===== src/rtl/spi_pkg.sv =====
// -----------------------------------------------------------------------------
// spi_pkg
// Shared definitions for the SPI register-access controller: the transaction
// FSM state encoding, the command-byte write flag position and the default
// byte returned to the master when a register read times out.
// -----------------------------------------------------------------------------
package spi_pkg;

    typedef enum logic [2:0] {
        IDLE    = 3'd0,
        CMD     = 3'd1,
        WR      = 3'd2,
        RD_REQ  = 3'd3,
        RD_WAIT = 3'd4,
        RD_DATA = 3'd5
    } state_t;

    // Bit of the command byte that selects write (1) or read (0).
    localparam int CMD_WR_BIT = 7;

    // Byte shifted out on MISO when a register read is abandoned.
    localparam logic [7:0] ERR_BYTE_DEF = 8'hFF;

endpackage


===== src/rtl/spi_rd_timer.sv =====
// -----------------------------------------------------------------------------
// spi_rd_timer
// Loadable down-counter that bounds how long a register read may wait for its
// acknowledge. Loaded while the read request is issued, it counts down while
// the controller waits and flags expiry on the last permitted wait cycle, so
// exactly TIMEOUT wait cycles are available for the acknowledge.
//
// Ports:
//   clk50m  in   system clock
//   rst_n   in   asynchronous reset, active-high (legacy name)
//   load    in   reload the counter with TIMEOUT
//   en      in   count down (controller is waiting for an ack)
//   expire  out  last wait cycle reached without an ack
// -----------------------------------------------------------------------------
module spi_rd_timer #(
    parameter int TIMEOUT = 16
) (
    input  logic clk50m,
    input  logic rst_n,
    input  logic load,
    input  logic en,
    output logic expire
);

    localparam int CW = $clog2(TIMEOUT + 1);

    logic [CW-1:0] count;

    always_ff @(posedge clk50m or posedge rst_n) begin
        if (rst_n) begin
            count <= '0;
        end else if (load) begin
            count <= CW'(TIMEOUT);
        end else if (en && count != '0) begin
            count <= count - CW'(1);
        end
    end

    assign expire = en && (count == CW'(1));

endmodule


===== src/rtl/spi_reg_ctrl.sv =====
// -----------------------------------------------------------------------------
// spi_reg_ctrl
// Transaction controller behind the SPI slave byte shifter. The first byte of
// every chip-select frame is a command (bit7 = write, low bits = start
// address); following bytes are either written to the register bus or act as
// dummy bytes while prefetched read data is offered on MISO. The address
// auto-increments and wraps modulo 2^ADDR_W.
//
// Ports:
//   clk50m       in   system clock, 50 MHz
//   rst_n        in   asynchronous reset, active-high despite the legacy name
//   cs_act       in   synchronized chip-select, 1 = frame open
//   rx_valid     in   one-cycle pulse, rx_data holds a complete byte
//   rx_data      in   received byte
//   tx_data      out  byte the shifter loads for the next MISO byte
//   tx_valid     out  tx_data holds fresh read data
//   reg_wr_en    out  one-cycle register write strobe
//   reg_rd_en    out  one-cycle register read request
//   reg_addr     out  register address
//   reg_wdata    out  register write data
//   reg_rd_ack   in   one-cycle pulse, reg_rdata valid
//   reg_rdata    in   register read data
//   busy         out  frame in progress
//   err_timeout  out  sticky: a read ack timed out (cleared at frame start)
//   err_underrun out  sticky: byte arrived while a read was pending
//   byte_cnt     out  bytes received in this frame, saturating at 255
// -----------------------------------------------------------------------------
module spi_reg_ctrl
    import spi_pkg::*;
#(
    parameter int         ADDR_W   = 7,
    parameter int         TIMEOUT  = 16,
    parameter logic [7:0] ERR_BYTE = ERR_BYTE_DEF
) (
    input  logic              clk50m,
    input  logic              rst_n,
    input  logic              cs_act,
    input  logic              rx_valid,
    input  logic [7:0]        rx_data,
    output logic [7:0]        tx_data,
    output logic              tx_valid,
    output logic              reg_wr_en,
    output logic              reg_rd_en,
    output logic [ADDR_W-1:0] reg_addr,
    output logic [7:0]        reg_wdata,
    input  logic              reg_rd_ack,
    input  logic [7:0]        reg_rdata,
    output logic              busy,
    output logic              err_timeout,
    output logic              err_underrun,
    output logic [7:0]        byte_cnt
);

    state_t            state;
    logic              cs_d;
    logic [ADDR_W-1:0] addr;
    logic              rd_expire;

    spi_rd_timer #(.TIMEOUT(TIMEOUT)) u_rd_timer (
        .clk50m (clk50m),
        .rst_n  (rst_n),
        .load   (state == RD_REQ),
        .en     (state == RD_WAIT),
        .expire (rd_expire)
    );

    // The read request is decoded from state: RD_REQ always lasts exactly one
    // cycle, so the strobe is one cycle wide and can never overlap reg_wr_en,
    // which only fires in WR.
    assign reg_rd_en = (state == RD_REQ);
    assign reg_addr  = addr;
    assign busy      = (state != IDLE);

    // NOTE: all state here is updated with non-blocking assignments so every
    // branch sees the pre-edge values (e.g. the addr increment keyed off the
    // previous cycle's reg_wr_en).
    always_ff @(posedge clk50m or posedge rst_n) begin
        if (rst_n) begin
            state        <= IDLE;
            cs_d         <= 1'b0;
            addr         <= '0;
            tx_data      <= 8'h00;
            tx_valid     <= 1'b0;
            reg_wr_en    <= 1'b0;
            reg_wdata    <= 8'h00;
            err_timeout  <= 1'b0;
            err_underrun <= 1'b0;
            byte_cnt     <= 8'h00;
        end else begin
            cs_d      <= cs_act;
            reg_wr_en <= 1'b0;

            if (state != IDLE && !cs_act) begin
                // Frame closed: drop any pending read and discard a byte
                // landing in this cycle. Error flags and byte_cnt hold.
                state    <= IDLE;
                tx_valid <= 1'b0;
                tx_data  <= 8'h00;
            end else begin
                if (state != IDLE && rx_valid && byte_cnt != 8'hFF) begin
                    byte_cnt <= byte_cnt + 8'd1;
                end

                case (state)
                    IDLE: begin
                        if (cs_act && !cs_d) begin
                            state        <= CMD;
                            err_timeout  <= 1'b0;
                            err_underrun <= 1'b0;
                            byte_cnt     <= 8'h00;
                        end
                    end

                    CMD: begin
                        if (rx_valid) begin
                            addr  <= rx_data[ADDR_W-1:0];
                            state <= rx_data[CMD_WR_BIT] ? WR : RD_REQ;
                        end
                    end

                    WR: begin
                        if (rx_valid) begin
                            reg_wr_en <= 1'b1;
                            reg_wdata <= rx_data;
                        end
                        // Advance only once the strobe has presented the
                        // current address on the bus.
                        if (reg_wr_en) begin
                            addr <= addr + ADDR_W'(1);
                        end
                    end

                    RD_REQ: begin
                        state <= RD_WAIT;
                        if (rx_valid) begin
                            err_underrun <= 1'b1;
                        end
                    end

                    RD_WAIT: begin
                        if (rx_valid) begin
                            err_underrun <= 1'b1;
                        end
                        if (reg_rd_ack) begin
                            tx_data  <= reg_rdata;
                            tx_valid <= 1'b1;
                            addr     <= addr + ADDR_W'(1);
                            state    <= RD_DATA;
                        end else if (rd_expire) begin
                            tx_data     <= ERR_BYTE;
                            tx_valid    <= 1'b1;
                            err_timeout <= 1'b1;
                            addr        <= addr + ADDR_W'(1);
                            state       <= RD_DATA;
                        end
                    end

                    RD_DATA: begin
                        // The master has clocked out the prefetched byte;
                        // start fetching the next address.
                        if (rx_valid) begin
                            tx_valid <= 1'b0;
                            state    <= RD_REQ;
                        end
                    end

                    default: state <= IDLE;
                endcase
            end
        end
    end

endmodule


===== config.mk =====
export PLATFORM = ihp-sg13g2
export DESIGN_NAME = spi_reg_ctrl
export DESIGN_NICKNAME = d
export VERILOG_FILES = /design/src/rtl/spi_pkg.sv /design/src/rtl/spi_rd_timer.sv /design/src/rtl/spi_reg_ctrl.sv
export SDC_FILE = /design/constraint.sdc
export NUM_CORES = 1
export LEC_CHECK = 0
export ABC_AREA = 1
export BUFFER_PORTS_ARGS = -buffer_cell sg13g2_buf_2
export CAP_MARGIN = 10
export CORE_AREA = 22 22 113 116
export CTS_CLUSTER_DIAMETER = 120
export DETAILED_ROUTE_END_ITERATION = 7
export DIE_AREA = 0 0 135 138
export PLACE_DENSITY = 0.75
export SETUP_SLACK_MARGIN = 0.15
export SLEW_MARGIN = 40
export SYNTH_ARGS = -nofsm -noshare
export SYNTH_HDL_FRONTEND = slang
export SYNTH_SLANG_ARGS = --single-unit

===== constraint.sdc =====
create_clock -name clk50m -period 2.6 [get_ports clk50m]
set_input_delay 0.52 -clock clk50m [delete_from_list [all_inputs] [get_ports clk50m]]
set_output_delay 0.52 -clock clk50m [all_outputs]
set_load 0.005 [all_outputs]

==> results of run 1 <==
[critical path, stage by stage, from the launching register on]
cell	delay [ps]
dfrbpq_1	250
inv_1	80
nor3_1	300
buf_2	170
[layer usage]
metal	share of wire, %	vias up	track usage, %
Metal1	-	1016	-
Metal2	53	793	14.24
Metal3	45	17	9.137
Metal4	1.5	0	0
Metal5	0	-	0
[synthesized netlist by cell type (all sizes together)]
cell type  count
mux2          11
xor2           1
a21o           2
or2            1
dfrbpq        44
nand2         34
a21oi         27
buf            5
xnor2          1
nand2b         5
nand3         18
inv           43
nor3          15
nor2b          8
o21ai         14
nor2          29
[power by group through the flow]
stage                     clock network (mW)  logic [mW]  registers [mW]
after floorplan                            0       0.536            1.40
after detailed placement                   0       0.824            1.41
after global routing                   0.308       0.913            1.43
after global placement                     0       0.804            1.41
after CTS                              0.288       0.826            1.41
final                                  0.278       0.810            1.40
[sequential cells by signal, summed over array words and instances, names as in the netlist]
register and flops:
byte_cnt 8, reg_wdata 8, tx_data 8, reg_addr 7
u_rd_timer.count 5, state 3, cs_d 1, err_timeout 1
err_underrun 1, reg_wr_en 1, tx_valid 1
[cells by family after synthesis]
logic type,Yosys count
AND/OR/NAND/NOR,110
multiplexers,11
flip-flops,44
XOR/XNOR,2
AO/OA/AOI/OAI,43
buffers and inverters,48
[worst paths after layout]
path / endpoint / slack, ps / from
min in group asynchronous: reg_addr[6] / 630 / rst_n
setup reg to reg: reg_addr[1] / 1170 / state[2]
setup / recovery: reg_rd_en / 1050 / state[0]
max in group asynchronous: byte_cnt[1] / 1460 / rst_n
hold reg to reg: err_underrun / 290 / err_underrun
hold / removal: err_underrun / 290 / err_underrun
[layout make-up]
| class | count | area, um2 | area share, % |
|---|---|---|---|
| Sequential cell | 44 | 2156 | 45.59 |
| Multi-Input combinational cell | 166 | 1580 | 33.42 |
| Clock inverter | 4 | 21.77 | 0.4605 |
| Clock buffer | 9 | 130.6 | 2.763 |
| Timing Repair Buffer | 68 | 596.9 | 12.62 |
| Inverter | 43 | 243.1 | 5.142 |
==> results.cfg, run 1 <==
[route]
wl_um = 7476
drt-vias-per-instance = 5.467
drc_errors = 0
metal4_length_um = 111
drtPass1Iterations = 4
metal3WireLength_um = 3379
wl_metal2_um = 3986
antenna_left = 0
dr.first_iter.drc_count = 65
wl_per_cell_um = 22.38
via_count = 1826

[timing]
slew_headroom_pct = 86.37
fmaxAchievable_mhz = 647.0
setup_violations = 0
slew_viol_final = 0
fin_crit_sh_pct = 59.45
setup_slack_ps = 1054
fin_skew_ps = 6.102
min_period_ps = 1546
rsz0062_at_grt = false
final.setup.tns_ps = 0
drv_fanout = 0
worst_pin_slew_ps = 341.9
timing_hold_violations_final = 0
timing.hold.ws_ps = 292.2

[floorplan]
rows = 24
die_x_um = 135
tapCellCount = 0
coreArea_um2 = 8230
fp.dieH_um = 138
ioPinCount = 58
die-area_um2 = 18630
start_util_pct = 49.12

[yosys]
syn_nets = 279
synth-compound-area-share_pct = 9.964
synthSimpleGateAreaFrac_pct = 23.47
ys_types = 25
synth_seq_area_share_pct = 53.32
synth_comb_area_leader = simple AND/OR/NAND/NOR gates
syn_inst = 258
yosysTopAreaCell = dfrbpq_1
syn_avg_cell_area_um2 = 15.67
yosysTopAreaCellShare_pct = 53.32
synthMuxAreaShare_pct = 4.937
synth_area_leaders = dfrbpq_1 (53%), a21oi_1 (5.8%), inv_1 (5.4%)
yosysWarnings = 1
syn_area_um2 = 4042
synth_seq_cells = 44
synth-xor-area-share_pct = 0.7181

[pwr]
clockPowerShare_pct = 11.2
p_int_mw = 1.799
power_switching_mw = 0.6909
peakVddDrop_uv = 8903
p_leak_nw = 237.4
power_mw = 2.490
pwr-share-comb_pct = 32.5
p_sw_share_pct = 27.75
pwr-share-seq_pct = 56.3
power_density_nw_per_um2 = 526.6

[global_route]
grt_use_total_pct = 5.711
grt_pass1_vias = 1901
grt_overflow_total = 0
grt_pass1_wl_um = 11600
antenna_found_initial = 0
grt_max_degree = 9

[clocking]
cts_root_buf = buf_4
ctsHoldBuffers = 0
h-tree-depth = 3
cts_resized = 0
clkSinkCount = 44
path_clk_slew_ps = 40
cts_buffers = 9
insertion_delay_ps = 230
cts_tree = built
cts_buffer_depth = 2
cts_setup_buffers = 0

[critical_path]
cp_max_fo = 6
cp.arrival_ps = 1030
endpoint_kind = output pin
critical_path_class = reg -> out
required_ps = 2080
worstRegToRegCells = 7
worst_setup_path_start_kind = register

[worst_hold_path]
whs_path_depth = 2
hold_path_class = reg -> reg

[layout]
final_cell_area_um2 = 4728
fillers = 484
final_net_count = 353
insertedDiodeCount = 0
final_common_cell = buf_2
final_core_util_pct = 57.45
final_cell_mix = buf_2 (57), inv_1 (44), dfrbpq_1 (44), a21oi_1 (26), nand2_1 (26)
syn2layout_area_growth_pct = 16.97
fin_cells = 334
drive_above_1_share_pct = 25.45

[placement]
dp_cells = 321
placement.io_buffers = 57
hpwl_um = 6041
dp_slack_ps = 1142
placed_area_um2 = 4576
gp_congestion = 0.5170

[flow_run]
drv_cap = 0

[run_status]
status = completed
No activity file was read; power rests on OpenSTA's default activity.
==> run 2: changes to the inputs <==
Settings changed: ABC_AREA 1 to 0, CORE_AREA 22 22 113 116 to 22 22 112 115, DIE_AREA 0 0 135 138 to 0 0 134 137.
Clock period 2.6 ns to 1.45 ns, I/O delays scaled along.
==> run 2 against run 1 <==
Effect of this change:
- global-route usage is 0.34 points higher
- register-to-register slack worse by 930 ps
- via count is 3.3% higher
- final cell count is 6.6% lower
- cell area is 0.15% lower
- clock-buffer cell count stayed put
- flip-flop and latch count stayed put
- critical endpoint unchanged
==> results.cfg, run 2 <==
[critical_path]
rrSetupSlack_ps = 240
endpoint_kind = output pin
worst_setup_path_start_kind = register
cp.arrival_ps = 950
cp_cell_sequence = nor2b_1 -> and2_2 -> buf_2
required_ps = 1160
critical_path_class = reg -> out
crit_family = simple AND/OR/NAND/NOR gates
critPathBufInv = 1
max_stage_delay_ps = 270
cp_max_fo = 8
cp_slowest_cell = dfrbpq_1

[yosys]
ys_types = 32
yosys.cell_count.top_type = dfrbpq_1
yosysTopAreaCellShare_pct = 54.90
synthFlopType = dfrbpq_1
syn_nets = 245
yosysWarnings = 1
synth_commonest_cells = dfrbpq_1 (44), nor2_1 (23), nor3_1 (22)
synth_comb_area_leader = simple AND/OR/NAND/NOR gates
synth_seq_area_share_pct = 54.90
syn_area_um2 = 3926
synth-compound-area-share_pct = 10.07
synthSimpleGateAreaFrac_pct = 23.15
synth_seq_cells = 44
synthMuxAreaShare_pct = 5.083
synth-xor-area-share_pct = 1.849
yosysTopAreaCell = dfrbpq_1
synth_area_leaders = dfrbpq_1 (55%), mux2_1 (5.1%), nor3_1 (5.1%)
syn_avg_cell_area_um2 = 17.53
syn_inst = 224

[timing]
min_period_ps = 1238
slew_viol_final = 0
drv_fanout = 0
fin_crit_sh_pct = 85.40
worst_pin_slew_ps = 286.8
timing_hold_violations_final = 0
slew_headroom_pct = 88.56
fin_skew_ps = 2.733
setup_slack_ps = 211.7
final.setup.tns_ps = 0
fmaxAchievable_mhz = 807.6
setup_violations = 0
rsz0062_at_grt = true

[clocking]
h-tree-depth = 3
insertion_delay_ps = 230
cts_buffer_depth = 2
cts_buffers = 9
cts_root_buf = buf_4
ctsHoldBuffers = 0
clkSinkCount = 44
cts_tree = built
path_clk_slew_ps = 40

[pwr]
power_switching_mw = 0.6466
pwr-share-comb_pct = 17.3
p_int_mw = 2.510
p_leak_nw = 239.5
p_sw_share_pct = 20.48
power_density_nw_per_um2 = 668.6
clockPowerShare_pct = 15.8
peakVddDrop_uv = 6599
pwr-share-seq_pct = 66.9

[route]
drt-vias-per-instance = 6.045
drc_errors = 0
drtPass1Iterations = 4
wl_per_cell_um = 25.11
dr.first_iter.drc_count = 115
metal4_length_um = 200
via_count = 1886
metal3WireLength_um = 3417
antenna_left = 0
wl_um = 7834
wl_metal2_um = 4216
top_layer_used = Metal4

[layout]
final_common_cell = buf_2
fin_cells = 312
final_net_count = 331
insertedDiodeCount = 0
final_cell_mix = buf_2 (63), dfrbpq_1 (44), nor2_1 (23), nor3_1 (21)
reg.largest.list = byte_cnt (8), reg_wdata (8), tx_data (8)
syn2layout_area_growth_pct = 20.24
final_core_util_pct = 57.98
drive_above_1_share_pct = 25.64

[global_route]
grt_overflow_total = 0
grt_max_degree = 9
antenna_found_initial = 0
grt_pass1_vias = 1916
grt_use_total_pct = 6.052
grt_pass1_wl_um = 12300

[floorplan]
ioPinCount = 58
die_x_um = 134
start_util_pct = 48.22
rows = 24
tapCellCount = 0
coreArea_um2 = 8143
die-area_um2 = 18360
fp.dieH_um = 137

[flow_run]
drv_cap = 0

[placement]
gp_congestion = 0.5302
dp_cells = 292
hpwl_um = 6218
dp_slack_ps = 155.7
placement.io_buffers = 57

[worst_hold_path]
hold_path_class = in -> reg

[run_status]
status = completed
## run 2: kinds of logic after synthesis
family                 Yosys count
AO/OA/AOI/OAI                   40
XOR/XNOR                         5
buffers and inverters           25
flip-flops                      44
multiplexers                    11
AND/OR/NAND/NOR                 99
## run 2: final timing paths
check / start / to / depth (start not counted)
min reg2reg: err_timeout / err_timeout / 2
max in group asynchronous: rst_n / reg_wdata[1] / 3
min: cs_act / cs_d / 1
max: state[1] / reg_rd_en / 3
max reg2reg: u_rd_timer.count[2] / reg_addr[4] / 6
min in group asynchronous: rst_n / reg_wdata[0] / 2
## run 2: cell type report
type                            instances  area (um2)
Multi-Input combinational cell        155        1586
Inverter                               16       87.09
Timing Repair Buffer                   84       740.3
Clock buffer                            9       130.6
Sequential cell                        44        2156
Fill cell                             445        3422
Clock inverter                          4       21.77
## run 2: worst register-to-register path, stage delays in order (launching register included)
cell and delay [ps]:
dfrbpq_1 210, nor4_2 190, a21oi_2 140, o21ai_1 160, buf_1 110, and2_1 170
a22oi_1 100
## run 2: layer usage
layer | track usage (%) | vias up
Metal4 | 0 | 0
Metal3 | 9.227 | 43
Metal5 | 0 | -
Metal2 | 15.69 | 859
Metal1 | - | 984
## run 2: through the flow
step / area [um2] / power (mW) / hold slack [ps]
after global placement: 4507 / 2.643 / 288.1
after detailed placement: 4507 / 2.661 / 297.5
final: 4721 / 3.157 / 169.4
after global routing: 4721 / 3.296 / 145.7
after floorplan: 3926 / 2.393 / 276.0
after CTS: 4681 / 3.162 / 163.7
## run 2: what timing repair did
item | 4_1_cts | 5_1_grt
endpoints found under the setup margin | 4 | 11
gates resized for setup | 0 | 3
setup buffers | 3 | 4
pin swaps | 1 | 4
cloned | 0 | 0
## run 2: power by group through the flow
stage,clock network [mW],registers [mW],logic (mW)
6_report,0.500,2.11,0.545
5_1_grt,0.563,2.13,0.600
4_1_cts,0.515,2.11,0.536
3_5_place_dp,0,2.13,0.530
3_3_place_gp,0,2.12,0.522
2_1_floorplan,0,2.11,0.288
==> run 3: changes to the inputs <==
Settings changed: RECOVER_POWER set to 25.
==> run 3 against run 2 <==
Effect of this change:
- global-route usage unchanged
- critical path depth unchanged
- clock skew about the same
- clock power about the same
- sequential share of layout area up 0.23 points
- non-clock buffer count unchanged
- via count unchanged
- register-to-register slack about the same
- core utilization down 0.29 points
- largest power group unchanged
- worst hold slack better by 17 ps
- highest routed layer is now Metal5
- maximum frequency down 0.12%
==> results.cfg, run 3 (synthesized netlist as in run 2, its figures left out) <==
[global_route]
grt_pass1_wl_um = 12300
use_metal2_pct = 15.69
grt_overflow_total = 0
grt_use_total_pct = 6.052
antenna_found_initial = 0
gr-max-usage-layer = Metal2
grt_pass1_vias = 1916
grtUsagemetal3_pct = 9.227
grt_max_degree = 9
use_metal4_pct = 0

[timing]
drv_fanout = 0
final.setup.tns_ps = 0
slew_headroom_pct = 88.73
fin_skew_ps = 2.848
setup_violations = 0
fmaxAchievable_mhz = 806.6
worst_pin_slew_ps = 282.6
timing.hold.ws_ps = 186.7
timing_hold_violations_final = 0
fin_crit_sh_pct = 85.50
setup_slack_ps = 210.3
rsz0062_at_grt = true
slew_viol_final = 0
min_period_ps = 1240

[worst_hold_path]
hold_path_class = in -> reg
min-delay-start = cs_act

[placement]
hpwl_um = 6218
dp_cells = 292
placed_area_um2 = 4507
dp_slack_ps = 155.7
placement.io_buffers = 57
gp_congestion = 0.5302

[pwr]
p_leak_nw = 239.8
peakVddDrop_uv = 6611
power_mw = 3.154
power_density_nw_per_um2 = 671.4

[route]
metal3WireLength_um = 3408
via_count = 1886
wl_per_cell_um = 25.14
drc_errors = 0
wl_metal2_um = 4213
wl_um = 7844
dr.first_iter.drc_count = 123
drtPass1Iterations = 4
antenna_left = 0
drt-vias-per-instance = 6.045
metal4_length_um = 219

[layout]
fin_cells = 312
final_core_util_pct = 57.69
final_cell_mix = buf_2 (59), dfrbpq_1 (44), buf_1 (25), nor2_1 (23), nor3_1 (21)
syn2layout_area_growth_pct = 19.64
final_cell_area_um2 = 4697
insertedDiodeCount = 0
drive_above_1_share_pct = 24.04
reg.largest.list = byte_cnt (8), reg_wdata (8), tx_data (8)
fillers = 449
final_net_count = 331
final_common_cell = buf_2

[run_status]
status = completed

[critical_path]
critical_path_class = reg -> out
worst_setup_path_start_kind = register
cp_cell_sequence = nor2b_1 -> and2_2 -> buf_2
max_stage_delay_ps = 270
cp_max_fo = 8
cp.arrival_ps = 950
endpoint_kind = output pin
cp_slowest_cell = dfrbpq_1
required_ps = 1160
r2r-start = u_rd_timer.count[2]
crit_start = state[1]

[floorplan]
die_x_um = 134
fp.dieH_um = 137
ioPinCount = 58
tapCellCount = 0
die-area_um2 = 18360
coreArea_um2 = 8143
start_util_pct = 48.22
rows = 24

[clocking]
cts_buffers = 9
cts_root_buf = buf_4
cts_tree = built
clkSinkCount = 44
cts_buffer_depth = 2
h-tree-depth = 3
insertion_delay_ps = 230
path_clk_slew_ps = 40

[flow_run]
drv_cap = 0
run 3: changes by cell type in the layout (fill, tap and decap cells not counted):
| cell | previous run | this run |
|---|---|---|
| buf_1 | 20 | 25 |
| buf_8 | 1 | 0 |
| buf_2 | 63 | 59 |
run 3: where the power goes:
part	switching, mW	internal [mW]
combinational	0.247	0.294
sequential	0.136	1.98
clock	0.264	0.236
total	0.647	2.51
run 3: final timing paths:
path / to / slack, ps / depth (start not counted)
max: reg_rd_en / 210 / 3
min: cs_d / 190 / 1
max reg2reg: reg_addr[4] / 240 / 6
min reg2reg: err_timeout / 310 / 2
max in group asynchronous: byte_cnt[7] / 520 / 4
min in group asynchronous: reg_wdata[0] / 420 / 2
run 3: area by class of cell:
class                   instances  area [um2]  share of cell area (%)
multi-input cells             155        1586                   33.76
inverters                      16       87.09                   1.854
repair buffers                 84       716.7                   15.26
clock inverters                 4       21.77                  0.4635
clock buffers                   9       130.6                   2.781
flip-flops and latches         44        2156                   45.89
run 3: layer usage:
| layer | vias to the layer above | part of all wire, % |
|---|---|---|
| Metal5 | - | 0.025 |
| Metal4 | 2 | 2.8 |
| Metal3 | 42 | 43 |
| Metal2 | 858 | 54 |
| Metal1 | 984 | - |
run 3: timing repair:
action                     in CTS  in global routing
hold buffers                    0                  0
gates resized for setup         0                  3
setup buffers                   3                  4
setup endpoints to repair       4                 11
pin swaps                       1                  4
run 3: worst max-delay path, delay by kind of cell (launching register included):
kind	cells	cell delay, ps
buffers and inverters	1	110
DFF	1	270
and+or+nand+nor	2	340
